## src/rtl/position_profile_control.sv

```systemverilog
// Point-to-point position profiler: ramps PWM duty up, cruises, ramps down near the
// target and holds with brake, or passes the upstream drive straight through when disabled.
package position_profile_control_pkg;
    typedef enum logic [1:0] {
        DIR_NONE  = 2'd0,
        CW        = 2'd1,
        CCW       = 2'd2,
        DIR_BRAKE = 2'd3
    } rotation_direction_t;
endpackage

module position_profile_control
    import position_profile_control_pkg::*;
#(
    parameter int unsigned counter_width     = 32,
    parameter int unsigned pwm_counter_width = 32,
    parameter int unsigned pwm_min           = 100,
    parameter int unsigned pwm_max           = 300,
    parameter int unsigned ramp_step         = 50,
    parameter int unsigned update_divider    = 4,
    parameter int unsigned decel_distance    = 20,
    parameter int unsigned deadband          = 1,
    parameter int unsigned settle_cycles     = 8
) (
    input  logic                         sys_clk,
    input  logic                         reset,
    input  logic                         enable,
    input  logic [counter_width-1:0]     encoder_position,
    input  logic [counter_width-1:0]     target_position,
    input  logic [pwm_counter_width-1:0] pwm_duty_in,
    input  rotation_direction_t          dir_in,
    input  logic                         driver_enable_in,
    output logic [pwm_counter_width-1:0] pwm_duty_out,
    output rotation_direction_t          dir_out,
    output logic                         driver_enable_out,
    output logic                         busy,
    output logic                         at_target
);

    localparam int unsigned CW_W   = counter_width;
    localparam int unsigned PW     = pwm_counter_width;
    localparam int unsigned TICK_W = (update_divider > 1) ? $clog2(update_divider) : 1;
    localparam int unsigned SET_W  = (settle_cycles > 0) ? $clog2(settle_cycles + 1) : 1;

    typedef enum logic [2:0] {
        S_IDLE   = 3'd0,
        S_ACCEL  = 3'd1,
        S_CRUISE = 3'd2,
        S_DECEL  = 3'd3,
        S_HOLD   = 3'd4
    } state_t;

    state_t              state_q, state_d;
    logic [PW-1:0]       pwm_q, pwm_d;
    rotation_direction_t dir_q, dir_d;
    logic [TICK_W-1:0]   tick_q, tick_d;
    logic [SET_W-1:0]    settle_q, settle_d;
    logic [CW_W-1:0]     dist_q, dist_d;
    rotation_direction_t want_q, want_d;

    // Shortest signed path to target; the exact half-range error resolves to CCW.
    logic [CW_W-1:0] error_c;
    assign error_c = target_position - encoder_position;
    assign dist_d  = error_c[CW_W-1] ? (encoder_position - target_position) : error_c;
    assign want_d  = error_c[CW_W-1] ? CCW : CW;

    logic            in_band, near, dir_mis, tick_hit, decel_req;
    logic [PW:0]     pwm_up_sum;
    logic [PW-1:0]   pwm_up, pwm_dn;
    logic [TICK_W-1:0] tick_nxt;

    assign in_band    = dist_q <= CW_W'(deadband);
    assign near       = dist_q <= CW_W'(decel_distance);
    assign dir_mis    = want_q != dir_q;
    assign decel_req  = near || dir_mis;
    assign tick_hit   = tick_q == TICK_W'(update_divider - 1);
    assign tick_nxt   = tick_hit ? '0 : tick_q + TICK_W'(1);
    assign pwm_up_sum = {1'b0, pwm_q} + (PW+1)'(ramp_step);
    assign pwm_up     = (pwm_up_sum >= (PW+1)'(pwm_max)) ? PW'(pwm_max) : pwm_up_sum[PW-1:0];
    assign pwm_dn     = ((pwm_q > PW'(pwm_min)) && ((pwm_q - PW'(pwm_min)) > PW'(ramp_step)))
                        ? (pwm_q - PW'(ramp_step)) : PW'(pwm_min);

    always_ff @(posedge sys_clk) begin
        if (reset) begin
            state_q  <= S_IDLE;
            pwm_q    <= '0;
            dir_q    <= DIR_NONE;
            tick_q   <= '0;
            settle_q <= '0;
            dist_q   <= '0;
            want_q   <= CW;
        end else begin
            state_q  <= state_d;
            pwm_q    <= pwm_d;
            dir_q    <= dir_d;
            tick_q   <= tick_d;
            settle_q <= settle_d;
            dist_q   <= dist_d;
            want_q   <= want_d;
        end
    end

    // Next state: deadband beats decel, decel beats ramp completion.
    always_comb begin
        state_d = state_q;
        if (!enable) begin
            state_d = S_IDLE;
        end else begin
            case (state_q)
                S_IDLE:   state_d = in_band ? S_HOLD : S_ACCEL;
                S_ACCEL: begin
                    if (in_band)                                 state_d = S_HOLD;
                    else if (decel_req)                          state_d = S_DECEL;
                    else if (tick_hit && pwm_up == PW'(pwm_max)) state_d = S_CRUISE;
                end
                S_CRUISE: begin
                    if (in_band)        state_d = S_HOLD;
                    else if (decel_req) state_d = S_DECEL;
                end
                S_DECEL: begin
                    if (in_band)                                state_d = S_HOLD;
                    else if (dir_mis && pwm_q == PW'(pwm_min))  state_d = S_ACCEL;
                    else if (!dir_mis && !near)                 state_d = S_ACCEL;
                end
                S_HOLD:   if (!in_band) state_d = S_ACCEL;
                default:  state_d = S_IDLE;
            endcase
        end
    end

    // Duty, direction, tick and settle updates, mirroring the transition priorities.
    always_comb begin
        pwm_d    = pwm_q;
        dir_d    = dir_q;
        tick_d   = tick_q;
        settle_d = settle_q;
        if (!enable) begin
            pwm_d    = '0;
            dir_d    = DIR_NONE;
            tick_d   = '0;
            settle_d = '0;
        end else if (state_q != S_HOLD && state_q != S_IDLE && in_band) begin
            pwm_d    = '0;
            dir_d    = DIR_BRAKE;
            tick_d   = '0;
            settle_d = '0;
        end else begin
            case (state_q)
                S_IDLE: begin
                    tick_d   = '0;
                    settle_d = '0;
                    if (in_band) begin
                        pwm_d = '0;
                        dir_d = DIR_BRAKE;
                    end else begin
                        pwm_d = PW'(pwm_min);
                        dir_d = want_q;
                    end
                end
                S_ACCEL: begin
                    if (decel_req) begin
                        tick_d = '0;
                    end else begin
                        tick_d = tick_nxt;
                        if (tick_hit) pwm_d = pwm_up;
                    end
                end
                S_CRUISE: tick_d = '0;
                S_DECEL: begin
                    if (dir_mis && pwm_q == PW'(pwm_min)) begin
                        dir_d  = want_q;
                        tick_d = '0;
                    end else if (!dir_mis && !near) begin
                        tick_d = '0;
                    end else begin
                        tick_d = tick_nxt;
                        if (tick_hit) pwm_d = pwm_dn;
                    end
                end
                S_HOLD: begin
                    if (in_band) begin
                        if (settle_q != SET_W'(settle_cycles)) settle_d = settle_q + SET_W'(1);
                    end else begin
                        pwm_d    = PW'(pwm_min);
                        dir_d    = want_q;
                        tick_d   = '0;
                        settle_d = '0;
                    end
                end
                default: begin
                    pwm_d    = '0;
                    dir_d    = DIR_NONE;
                    tick_d   = '0;
                    settle_d = '0;
                end
            endcase
        end
    end

    // Outputs: pass-through switches on enable without waiting for a clock edge.
    always_comb begin
        pwm_duty_out      = enable ? pwm_q : pwm_duty_in;
        dir_out           = enable ? dir_q : dir_in;
        driver_enable_out = enable ? 1'b1  : driver_enable_in;
        busy              = (state_q == S_ACCEL) || (state_q == S_CRUISE) || (state_q == S_DECEL);
        at_target         = (state_q == S_HOLD) && (settle_q == SET_W'(settle_cycles));
    end

endmodule

```

## config.mk

```make
export PLATFORM = ihp-sg13g2
export DESIGN_NAME = position_profile_control
export DESIGN_NICKNAME = d
export VERILOG_FILES = /design/src/rtl/position_profile_control.sv
export SDC_FILE = /design/constraint.sdc
export NUM_CORES = 1
export LEC_CHECK = 0
export ABC_AREA = 1
export BUFFER_PORTS_ARGS = -buffer_cell sg13g2_buf_2
export CAP_MARGIN = 5
export CORE_ASPECT_RATIO = 0.9
export CORE_UTILIZATION = 55
export DETAILED_ROUTE_END_ITERATION = 8
export HOLD_SLACK_MARGIN = 0.06
export MAX_ROUTING_LAYER = Metal4
export PLACE_DENSITY = 0.78
export SKIP_CTS_REPAIR_TIMING = 1
export SLEW_MARGIN = 10
export SYNTH_ARGS = -nofsm -noshare
export SYNTH_HDL_FRONTEND = slang
export SYNTH_SLANG_ARGS = --single-unit
```

## constraint.sdc

```tcl
create_clock -name sys_clk -period 4.4 [get_ports sys_clk]
set_input_delay 0.66 -clock sys_clk [delete_from_list [all_inputs] [get_ports sys_clk]]
set_output_delay 0.66 -clock sys_clk [all_outputs]
set_load 0.01 [all_outputs]
```

# After elaboration in Yosys (flattened, before gate mapping)
# Cells that the tools add are included.
# word_totals
input_bits	102
wordCells	111
out_inout_bits	37
regBits	77
# classes
n_addsub	7
bitwise_logic	4
eq_ne	24
reduce_logical	23
mux	40
magnitude_cmp	5
# ops
op	count
$mux 32	9
$pmux 32 s5	1
$sub 32x32->32	2
$add 32x6->33 const B	1
$ge 33x9->1 const B	1
$eq 32x7->1 const B	1
$eq 32x9->1 const B	1
$gt 32x6->1 const B	1
$gt 32x7->1 const B	1
$le 32x1->1 const B	1
$le 32x5->1 const B	1
$sub 32x6->32 const B	1
$sub 32x7->32 const B	1
$mux 31	1
$mux 3	10
$mux 2	11
$ne 3x3->1 const B	5
$pmux 3 s5	1
$ne 2x2->1 const B	6
$ne 4x4->1 const B	3
$mux 4	2
$pmux 2 s4	1
$pmux 4 s2	1
$logic_and 1x1->1	7
23 further kinds	33

# Longest topological paths before layout
# logic_depth
depth_word	9
mapped_depth	26
ltp_nobuf	25

# Worst setup path after synthesis
# Ideal clock, no wire load.
# synth_path
path_type	input -> register
from	in target_position[22]
to	reg dist_q[30]
t_arrival_ps	2198
path_buffers	2
setup_time_ps	125
cell_stages	20
path_slack_ps	2077
required_ps	4275
path_cell_list	nand2b_2 and2_2 buf_8 nand2_2 nor2_2 inv_2 nor4_2 nand2_2 nand3_1 nand2_2 buf_8 o21ai_1 nand2_2 nand2_2 nand3_1 nand2b_2 nand2_2 nand2_2 nand2b_2 a21oi_2
# synth_between
elab_chain_len	2
elab_cells_between_ends	3
cone_classes	2 x add/sub; 1 x mux
# synth_rtl
element	line_no	rtl
start, declared	29	input logic [counter_width-1:0] target_position,
$sub 32x32->32, on equally long branches	63, 64	
$mux 31 *	64	assign dist_d = error_c[CW_W-1] ? (encoder_position - target_position) : error_c;
end signal, assigned	98	dist_q <= dist_d;
end, declared	58	logic [CW_W-1:0] dist_q, dist_d;
# Mark *: on every way between the ends. The rest lies on a longest branch, timed or not.
# A chain may end at the register's enable or synchronous reset.

# Worst setup path in the final report
# layout_path
from	in target_position[23]
to	reg dist_q[24]
# Same word-level chain as after synthesis.

==> out/metrics.yaml <==
worst_hold_path:
  worst_hold_path.endpoint: "pwm_q[31]"
  whs_path_depth: 1
  worstHoldStart: "pwm_q[31]"
  min_path_type: "register to register"
pwr:
  p_leak_uw: 0.591
  ir_drop_uv: 2650
  pwr_density_cell_mw_per_mm2: 151
route:
  post-route-drc-count: 0
  antenna_left: 0
  drt-initial-drc-count: 521
  wl_um: 30200
  dr.pass1.iters: 4
  vias: 8347
  detail_route.wl_per_cell_um: 20.3
  avgViaCountPerCell: 5.61
sta:
  finalSetupViolations: 0
  rsz0062_at_grt: "false"
  fin_crit_ns: 2.64
  maxSlewViolCount: 0
  finalSetupTns_ns: 0
  finClkSkew_ns: 0.00903
  setup_slack_ns: 1.76
  min_period_over_period_pct: 60.1
  max_slew_margin_pct: 82.7
  worst_slew_pin_slew_ns: 0.434
  hold_viol: 0
  fanout_violations: 1
  timing.fmax_ghz: 0.378
die:
  core_mm2: 0.0245
  die_h_um: 185
  num_tap_cells: 0
  start_util_pct: 56.0
  rows: 39
  die_area_mm2: 0.0372
  die_x_um: 201
  ios: 139
critical_path:
  cp-end-kind: "register"
  critPathKind: "input port to register"
  cp-start-kind: "input port"
  r2r_start: "dist_q[28]"
  crit_fanout: 8
  crit_required_ns: 4.56
  r2r_end: "pwm_q[20]"
  cp.arrival_ns: 2.80
  rr_worst_depth: 15
  r2r_slack_ns: 1.92
grt:
  grt_pass1_vias: 8279
  grt_max_degree: 17
  grt_pass1_wl_um: 48300
  overflow: 0
  grt.total_usage_pct: 14.9
  antenna_found_initial: 0
logic_synthesis:
  synthXorXnorAreaFrac_pct: 2.97
  synth_comb_area_leader: "simple AND/OR/NAND/NOR gates"
  synth.distinct_cells: 37
  avgSynthCellArea_um2: 10.9
  yosys.area.top_type: "dfrbpq_1"
  synthTopCellsByArea: "dfrbpq_1, a21oi_1, nor2_1, nand2_1, inv_1"
  synthTopCellsByCount: "inv_1, nor2_1, nand2_1"
  syn_inst: 1260
  yosys_warnings: 1
  ys_seq_elements: 77
  synthSimpleGateAreaFrac_pct: 37.3
  synth-compound-area-share_pct: 20.4
  yosysMostFrequentCell: "inv_1"
  synth_ff_type: "dfrbpq_1"
  synth_top_area_share_pct: 27.5
  synth_mux_area_share_pct: 0.397
  synth-seq-area-share_pct: 27.5
  netlist_area_mm2: 0.0137
clock_network:
  clock_path_buffers: 2
  clk_latency_ns: 0.29
  h-tree-depth: 4
  cts_root_buffer: "buf_8"
  clk_pin_slew_ns: 0.03
  cts_tree: "built"
  cts_buffers: 17
  cts.sinks: 77
placed_design:
  place.gp.congestion: 0.670
  dpl_worst_slack_ns: 1.50
  io_buffers: 138
  dp_cells: 1467
  dp_hpwl_um: 25500
job:
  cap_violations: 0
layout:
  drive_gt1_share_pct: 18.0
  antenna_cells: 0
  num-nets-final: 1588
  syn2layout_area_growth_pct: 17.9
  stdcell_count: 1487
outcome:
  violations: "max-fanout violations"
  status: "finished, violations left"
## cells by family after synthesis
| kind of cell | Yosys count |
|---|---|
| AOI/OAI and AO/OA | 296 |
| xor gates and xnor gates | 28 |
| buffers and inverters | 252 |
| DFF | 77 |
| muxes | 3 |
| other | 1 |
| and+or+nand+nor | 603 |
## state kept, by name, indices dropped and copies added (netlist names)
register	flops
dir_q	2
want_q	2
state_q	3
tick_q	2
settle_q	4
pwm_q	32
dist_q	32
## layout make-up
cell class / count / area (um^2)
repair buffers: 170 / 1480
flip-flops and latches: 77 / 3770
clock inverters: 3 / 16.3
inverters: 213 / 1210
tie cells: 77 / 559
multi-input cells: 930 / 8360
fillers: 1376 / 8330
clock buffers: 17 / 749
## worst max path at each step
stage | cells after the start | endpoint | startpoint
after global placement | 23 | dist_q[24] | target_position[20]
after detailed placement | 24 | dist_q[24] | encoder_position[30]
after floorplan | 20 | dist_q[30] | target_position[22]
final | 27 | dist_q[24] | target_position[23]
after CTS | 24 | dist_q[24] | encoder_position[30]
after global routing | 24 | dist_q[24] | encoder_position[30]
## routing by layer
| metal | routed length (um) | track usage (%) | part of all wire [%] | up-vias |
|---|---|---|---|---|
| Metal1 | - | - | - | 4471 |
| Metal2 | 15900 | 26.2 | 53 | 3674 |
| Metal3 | 13300 | 17.6 | 44 | 202 |
| Metal4 | 1000 | 0.119 | 3.3 | 0 |
| Metal5 | 0 | - | 0 | - |
## power breakdown
group,switching [uW],internal [uW],total (uW)
Sequential,20.5,1020,1040
Combinational,398,222,621
Clock,226,545,772
Total,645,1790,2440
## through the flow
step	total power [uW]	hold WS, ns	cell area, um^2	util, %
6_report	2440	0.304	16200	66.0
2_1_floorplan	1490	0.270	14300	-
4_1_cts	2440	0.307	16200	66.0
5_1_grt	2550	0.322	16200	66.0
3_3_place_gp	1650	0.287	15400	62.9
3_5_place_dp	1660	0.288	15400	62.9
## worst max-delay path, cell delays in order
cell	delay [ns]
buf_2	0.06
inv_4	0.03
nand2_2	0.04
inv_4	0.03
nor2_2	0.11
inv_2	0.06
nor2_2	0.07
inv_2	0.05
nor2_2	0.10
nand2_2	0.08
nor4_2	0.16
nand2_2	0.10
nand2_1	0.08
nand2_2	0.10
nand2_2	0.07
buf_1	0.18
nand2_1	0.10
nand3_1	0.07
nand2_1	0.09
nand2_1	0.06
nand2_2	0.06
nand2_1	0.06
nand2_2	0.10
nand2_1	0.07
nand2_1	0.05
nand2_1	0.04
nor2b_1	0.11
## cells in the final DEF (no fill, tap or decap), types with 3 or more instances in the layout
cell,netlist,final
a221oi_1,8,8
tiehi,1,77
and2_1,10,10
mux2_1,3,3
inv_2,21,21
a21oi_1,154,154
inv_1,190,193
nor2b_2,10,10
nor2_2,32,32
nor3_1,27,27
nand2_2,35,35
a21o_1,10,10
nand2b_1,20,20
nand3_1,44,44
buf_1,25,32
nand3b_1,4,4
xnor2_1,18,18
xor2_1,10,10
nor2b_1,15,15
a22oi_1,11,11
o21ai_1,111,111
nor4_1,13,13
nand2_1,177,177
nor2_1,189,189
nand4_1,11,11
nand2b_2,5,5
dfrbpq_1,77,77
and3_1,3,3
buf_16,0,16
buf_2,11,138
No activity file was read; power rests on OpenSTA's default activity.
